`config.mk`:
```
export PLATFORM = ihp-sg13g2
export DESIGN_NAME = fifo_burst_reader
export DESIGN_NICKNAME = d
export VERILOG_FILES = /design/src/rtl/fifo_burst_reader.sv
export SDC_FILE = /design/constraint.sdc
export NUM_CORES = 1
export LEC_CHECK = 0
export ABC_AREA = 1
export BUFFER_PORTS_ARGS = -buffer_cell sg13g2_buf_4
export CAP_MARGIN = 10
export CORE_MARGIN = 20
export CORE_UTILIZATION = 38
export DETAILED_ROUTE_END_ITERATION = 10
export PLACE_DENSITY = 0.61
export SLEW_MARGIN = 20
export SYNTH_ARGS = -nofsm -noshare
export SYNTH_HDL_FRONTEND = slang
export SYNTH_SLANG_ARGS = --single-unit
```
`constraint.sdc`:
```
create_clock -name clk -period 1.2 [get_ports clk]
set_input_delay 0.12 -clock clk [delete_from_list [all_inputs] [get_ports clk]]
set_output_delay 0.12 -clock clk [all_outputs]
set_load 0.02 [all_outputs]
```
`src/rtl/fifo_burst_reader.sv`:
```
// fifo_burst_reader: pops beats from a first-word-fall-through FIFO and
// presents them on a valid/ready stream in bursts of BURST_LEN beats.
// Every beat waits one cycle in HOLD so its last-ness can be decided
// (full burst, flush, another beat pending, or idle timeout) before it
// is offered downstream.
module fifo_burst_reader #(
    parameter int DATA_W    = 128,
    parameter int BURST_LEN = 4,
    parameter int TIMEOUT   = 16,
    parameter int CNT_W     = 8
) (
    input  logic              clk,
    input  logic              rstn,
    input  logic              fifo_empty,
    input  logic [DATA_W-1:0] fifo_rddata,
    output logic              fifo_rden,
    output logic              m_valid,
    output logic [DATA_W-1:0] m_data,
    output logic              m_last,
    input  logic              m_ready,
    input  logic              i_flush,
    output logic              o_busy,
    output logic [CNT_W-1:0]  o_burst_cnt
);

    localparam int IDX_W = (BURST_LEN > 1) ? $clog2(BURST_LEN) : 1;
    localparam int TMO_W = $clog2(TIMEOUT) + 1;
    localparam logic [IDX_W-1:0] LAST_IDX = IDX_W'(BURST_LEN - 1);
    localparam logic [TMO_W-1:0] TMO_LAST = TMO_W'(TIMEOUT - 1);

    typedef enum logic [1:0] {
        IDLE  = 2'd0,
        HOLD  = 2'd1,
        OFFER = 2'd2
    } state_e;

    state_e            state_q, state_d;
    logic [DATA_W-1:0] data_q, data_d;
    logic              last_q, last_d;
    logic [IDX_W-1:0]  hold_idx_q, hold_idx_d;
    logic [IDX_W-1:0]  next_idx_q, next_idx_d;
    logic [TMO_W-1:0]  tmo_q, tmo_d;
    logic [CNT_W-1:0]  cnt_q, cnt_d;
    logic [IDX_W-1:0]  succ_idx;

    // Index the beat after the held one would get: a closed burst restarts at 0.
    assign succ_idx = last_q ? '0 : hold_idx_q + 1'b1;

    // Next-state, pop request and burst bookkeeping.
    always_comb begin
        state_d    = state_q;
        data_d     = data_q;
        last_d     = last_q;
        hold_idx_d = hold_idx_q;
        next_idx_d = next_idx_q;
        tmo_d      = tmo_q;
        cnt_d      = cnt_q;
        fifo_rden  = 1'b0;
        case (state_q)
            IDLE: begin
                if (!fifo_empty) begin
                    fifo_rden  = 1'b1;
                    data_d     = fifo_rddata;
                    hold_idx_d = next_idx_q;
                    tmo_d      = '0;
                    state_d    = HOLD;
                end
            end
            HOLD: begin
                if (hold_idx_q == LAST_IDX || i_flush) begin
                    state_d = OFFER;
                    last_d  = 1'b1;
                end else if (!fifo_empty) begin
                    state_d = OFFER;
                    last_d  = 1'b0;
                end else if (tmo_q == TMO_LAST) begin
                    state_d = OFFER;
                    last_d  = 1'b1;
                end else begin
                    tmo_d = tmo_q + 1'b1;
                end
            end
            OFFER: begin
                if (m_ready) begin
                    next_idx_d = succ_idx;
                    if (last_q) cnt_d = cnt_q + 1'b1;
                    if (!fifo_empty) begin
                        fifo_rden  = 1'b1;
                        data_d     = fifo_rddata;
                        hold_idx_d = succ_idx;
                        tmo_d      = '0;
                        state_d    = HOLD;
                    end else begin
                        state_d = IDLE;
                    end
                end
            end
            default: state_d = IDLE;
        endcase
    end

    // State and datapath registers with synchronous active-low reset.
    always_ff @(posedge clk) begin
        if (!rstn) begin
            state_q    <= IDLE;
            data_q     <= '0;
            last_q     <= 1'b0;
            hold_idx_q <= '0;
            next_idx_q <= '0;
            tmo_q      <= '0;
            cnt_q      <= '0;
        end else begin
            state_q    <= state_d;
            data_q     <= data_d;
            last_q     <= last_d;
            hold_idx_q <= hold_idx_d;
            next_idx_q <= next_idx_d;
            tmo_q      <= tmo_d;
            cnt_q      <= cnt_d;
        end
    end

    assign m_valid     = (state_q == OFFER);
    assign m_data      = data_q;
    assign m_last      = last_q;
    assign o_busy      = (state_q != IDLE);
    assign o_burst_cnt = cnt_q;

endmodule

```
==> impl_metrics.toml, run 1 <==
[outcome]
status = "finished with violations"
violations = "max-fanout violations, negative setup slack"

[cells_and_area]
final_layout_size_suffix_gt1_frac = 0.283
area_growth_pct = 81.6
nets = 1476
mostFrequentLayoutCell = "buf_4"
layout_common_cells = "282 x buf_4, 155 x inv_1, 148 x tiehi"
utilization = 0.711
nFillCells = 1310
fin_cells = 1353
diodes = 0

[floorplan]
tapCellCount = 0
chipHeight_um = 215
ios = 273
core_um2 = 29600
start_util = 0.392
dieArea_um2 = 46100
die_w_um = 215
rows = 45

[worst_setup_path]
reg2reg_depth = 10
end_kind = "output pin"
rrSetupSlack_ns = -0.01
rr_endpoint = "m_data[59]"
criticalPathCategory = "reg2out"
crit_arrival_ns = 1.10
required_ns = 1.08
reg2reg_from = "state_q[1]"
crit_path_max_fanout = 3
start_kind = "register"

[grt]
grt_first_pass_wirelength_um = 47900
antenna_found_initial = 0
use_metal4 = 0.00503
grt_max_degree = 17
grt_usage = 0.0927
gr-total-overflow = 0
grt_pass1_vias = 6792
grt_use_metal3 = 0.144
use_metal2 = 0.232
top_usage_layer = "Metal2"

[power]
swShare = 0.184
p_leak_nw = 753
p_int_mw = 12.2
p_sw_mw = 2.75
peakVddDrop_mv = 14.2
clkPwrFrac = 0.383
power.density_nw_per_um2 = 707
seq_power_share = 0.487
power_mw = 14.9
power_frac_comb = 0.130

[synthesis]
yosysWarningCount = 1
synth_top_area_cell = "dfrbpq_1"
synth_comb_area_leader = "compound AO/OA/AOI/OAI gates"
syn_area_um2 = 11600
synthTopCellsByArea = "dfrbpq_1 62%, a21oi_1 11%, o21ai_1 11%, inv_1 6.8%, buf_2 2.3%"
yosys.area.top_type_share = 0.625
synth_compound_gate_area_share = 0.217
synth_cell_type_count = 22
synth_cells = 690
synth_xor_area_frac = 0.00125
seq_area_frac_synth = 0.625
synth-simple-area-share = 0.0511
synth_seq_cells = 148
syn_avg_cell_area_um2 = 16.8
synth_mux_area_frac = 0

[detailed_routing]
routed_via_density = 4.81
route.detailed.drc = 0
wire_per_inst_um = 23.8
vias = 6513
wl_um = 32200
drtIter0Drc = 280
final_antenna_net_count = 0
drtPass1Iterations = 5

[sta]
fmax_mhz = 821
slew_headroom = 0.926
finalSetupViolCount = 2
fin_skew_ns = 0.00868
setup_ws_ns = -0.0187
tightestPinTransition_ns = 0.186
fin_crit_sh = 1.02
hold_viol_final = 0
fin_crit_ns = 1.22
rsz0062_at_grt = "yes"
holdWs_ns = 0.0319
drv_fanout = 1
maxSlewViolCount = 0

[hold_path]
hold_class = "in2reg"
worstHoldStart = "rstn"
min_to = "m_data[67]"
min_path_cells = 4

[place]
portBuffers = 272
post-dp-hpwl_um = 23100
post-place-ws_ns = 0.0379
place_congestion = 0.576
dp_cells = 1147

[clock_tree]
tritoncts = "built"
cts_max_level = 5
clock_path_buffers = 3
cts-root-buf = "buf_8"
clk_latency_ns = 0.37
cts_buffers = 49
clk_pin_slew_worst_paths_ns = 0.03
clock_sinks = 148

[flow_run]
drv_cap = 0
registers in the layout, indices dropped and copies added (netlist names):
register     cells
tmo_q            5
m_last           1
hold_idx_q       2
next_idx_q       2
o_burst_cnt      8
m_data         128
state_q          2
power groups by stage:
stage               Sequential, mW  Combinational (mW)  Clock, mW
floorplan                     7.47               0.468          0
global placement              7.30                1.55          0
detailed placement            7.31                1.56          0
CTS                           7.26                1.89       5.79
global route                  7.29                2.10       6.05
finish                        7.26                1.94       5.71
through the flow:
stage	instance area (µm²)	setup TNS (ns)
5_1_grt	21100	-2.10
2_1_floorplan	12700	0
3_5_place_dp	17000	0
4_1_cts	20900	-0.174
6_report	21100	-0.0316
3_3_place_gp	17000	0
kinds of logic (layout without fill, tap and decap cells):
kind of cell / after synthesis / in the layout
other: 1 / 148
XOR/XNOR: 1 / 1
buffers and inverters: 193 / 709
flip-flops: 148 / 148
AO/OA/AOI/OAI: 277 / 277
AND/OR/NAND/NOR: 70 / 70
synthesized netlist by cell type:
library cell	number
nor3_2	2
dfrbpq_1	148
inv_1	145
o21ai_1	135
buf_8	2
nand2_1	20
nor2_2	1
nor2b_2	1
nor2b_1	5
nor3_1	8
xnor2_1	1
nand2b_1	4
and2_1	1
nand3_1	8
buf_1	16
a21oi_1	141
nand2_2	3
buf_2	29
tiehi	1
nor2_1	17
inv_4	1
a21o_1	1
critical path, stage by stage (launching register included):
cell and delay [ns]:
dfrbpq_2 0.19, inv_4 0.03, nor2_2 0.05, nand2b_1 0.09, nand2_2 0.06, buf_8 0.08, buf_16 0.07, buf_16 0.07
inv_8 0.02, buf_16 0.07
metal layers:
layer | wire (µm) | share of wire
Metal3 | 14000 | 0.44
Metal5 | 146 | 0.0045
Metal2 | 17100 | 0.53
Metal4 | 931 | 0.029
how the worst max path moves through the flow:
stage	start	endpoint	slack, ns	depth (start not counted)
2_1_floorplan	state_q[1]	fifo_rden	0.11	8
3_3_place_gp	state_q[1]	m_data[115]	0.06	9
3_5_place_dp	state_q[1]	m_data[5]	0.04	9
4_1_cts	state_q[1]	fifo_rden	-0.07	10
5_1_grt	state_q[1]	fifo_rden	-0.1	9
6_report	state_q[1]	fifo_rden	-0.02	9
layout make-up:
| class | count | area [µm²] | share of cell area |
|---|---|---|---|
| Clock inverter | 12 | 65.3 | 0.00310 |
| Timing Repair Buffer | 502 | 7230 | 0.343 |
| Clock buffer | 49 | 1500 | 0.0713 |
| Multi-Input combinational cell | 348 | 3140 | 0.149 |
| Sequential cell | 148 | 7250 | 0.344 |
| Inverter | 146 | 815 | 0.0386 |
| Tie cell | 148 | 1070 | 0.0510 |
what timing repair did:
action                     CTS  global route
gates resized for setup     22            31
setup endpoints to repair    1           117
pin swaps                    1             5
hold endpoints to repair   128             0
hold buffers               128             0
setup buffers               16             6
Note: power is estimated with default switching activity, not from simulation.
==> run 2: changes to the inputs <==
- BUFFER_PORTS_ARGS: -buffer_cell sg13g2_buf_4 -> unset
- DONT_BUFFER_PORTS: unset -> 1
- PLACE_DENSITY: 0.61 -> 0.5
==> impl_metrics.toml, run 2 (synthesis gave the netlist of run 1 again) <==
[cells_and_area]
final_layout_size_suffix_gt1_frac = 0.0911
mostFrequentLayoutCell = "inv_1"
nets = 1199
area_growth_pct = 47.2
utilization = 0.577
design_area_um2 = 17100
largest_register_ffs = 128
diodes = 0
layout_common_cells = "156 x inv_1, 148 x tiehi, 147 x dfrbpq_1"

[clock_tree]
clk_pin_slew_worst_paths_ns = 0.02
clock_path_buffers = 3
tritoncts = "built"
clk_latency_ns = 0.37
cts-root-buf = "buf_8"
cts_max_level = 5
cts_buffers = 49
clock_sinks = 148

[sta]
drv_fanout = 5
setup_ws_ns = 0.0502
holdWs_ns = 0.00917
fin_skew_ns = 0.00318
finalSetupViolCount = 0
fin_crit_sh = 0.958
tightestPinTransition_ns = 0.576
fmax_mhz = 870
fin_crit_ns = 1.15
rsz0062_at_grt = "yes"
hold_viol_final = 0
maxSlewViolCount = 0
slew_headroom = 0.770

[floorplan]
start_util = 0.392
rows = 45
core_um2 = 29600
ios = 273
die_w_um = 215
chipHeight_um = 215
dieArea_um2 = 46100
tapCellCount = 0

[worst_setup_path]
cpLargestDelayFamily = "buffers and inverters"
end_kind = "register"
required_ns = 1.43
crit_path_max_fanout = 8
cp_slowest_cell = "dfrbpq_2"
start_kind = "register"
cp_cell_sequence = "inv_4, nor2_2, nand2b_1, nand2_2, buf_1, buf_8, buf_4, buf_2, o21ai_1, a21oi_1"
path_buf_inv = 5
crit_arrival_ns = 1.38
criticalPathCategory = "reg2reg"
cp_slowest_stage_delay_ns = 0.19

[grt]
gr-total-overflow = 0
antenna_found_initial = 0
grt_usage = 0.0799
grt_max_degree = 137
grt_pass1_vias = 5664
grt_first_pass_wirelength_um = 41200

[flow_run]
drv_cap = 0

[power]
peakVddDrop_mv = 7.16
power.density_nw_per_um2 = 833
power_mw = 14.2
p_leak_nw = 925

[detailed_routing]
wl_metal2_um = 15600
final_antenna_net_count = 0
drtIter0Drc = 216
route.detailed.drc = 0
routed_via_density = 5.25
wire_per_inst_um = 27.7
dr_wl_metal4_um = 370
wl_metal3_um = 13800
wl_um = 29800
drtPass1Iterations = 6
vias = 5652

[outcome]
violations = "max-fanout violations"
status = "finished with violations"

[place]
post-dp-hpwl_um = 20800
portBuffers = 0
post-place-ws_ns = 0.0563
dpl_cell_area_um2 = 12900
place_congestion = 0.625

[hold_path]
hold_class = "in2reg"
==> run 2: final timing paths <==
path,slack (ns),cells past startpoint,endpoint,startpoint
max,0.05,10,m_data[30],state_q[1]
min,0.009,3,state_q[1],rstn
max reg2reg,0.05,10,m_data[30],state_q[1]
min reg2reg,0.33,2,hold_idx_q[1],hold_idx_q[1]
==> run 2: worst reg2reg max path: stages (launching register included) <==
cell      delay (ns)
dfrbpq_2        0.19
inv_4           0.03
nor2_2          0.05
nand2b_1        0.09
nand2_2         0.05
buf_1           0.09
buf_8           0.09
buf_4           0.11
buf_2           0.12
o21ai_1         0.10
a21oi_1         0.09
==> run 2: power by group <==
| group | total (mW) | internal [mW] | switching (mW) |
|---|---|---|---|
| combinational | 1.03 | 0.519 | 0.506 |
| clock | 5.69 | 3.98 | 1.71 |
| sequential | 7.53 | 7.13 | 0.398 |
| total | 14.2 | 11.6 | 2.61 |
==> run 2: per-stage QoR <==
step                setup TNS [ns]  std cells
floorplan                        0        837
global placement                 0        864
detailed placement               0        864
CTS                              0       1049
global route               -0.0250       1076
finish                           0       1076
==> run 2: timing repair <==
| action | in CTS | in global routing |
|---|---|---|
| hold endpoints to repair | 137 | 73 |
| pin swaps | 1 | 1 |
| gates resized for setup | 6 | 24 |
| endpoints found under the setup margin | 1 | 47 |
| setup buffers | 4 | 6 |
| hold buffers | 120 | 21 |
==> run 2: metal layers <==
| metal | part of all wire | GRT usage |
|---|---|---|
| Metal5 | 0.00071 | 0 |
| Metal4 | 0.012 | 0 |
| Metal3 | 0.46 | 0.129 |
| Metal2 | 0.52 | 0.198 |
==> run 2: area by class of cell <==
cell class              count  area, µm²
tie cells                 148       1070
multi-input cells         348       3130
flip-flops and latches    148       7250
clock inverters            12       65.3
repair buffers            225       3250
inverters                 146        813
clock buffers              49       1500
fillers                  1539      12500
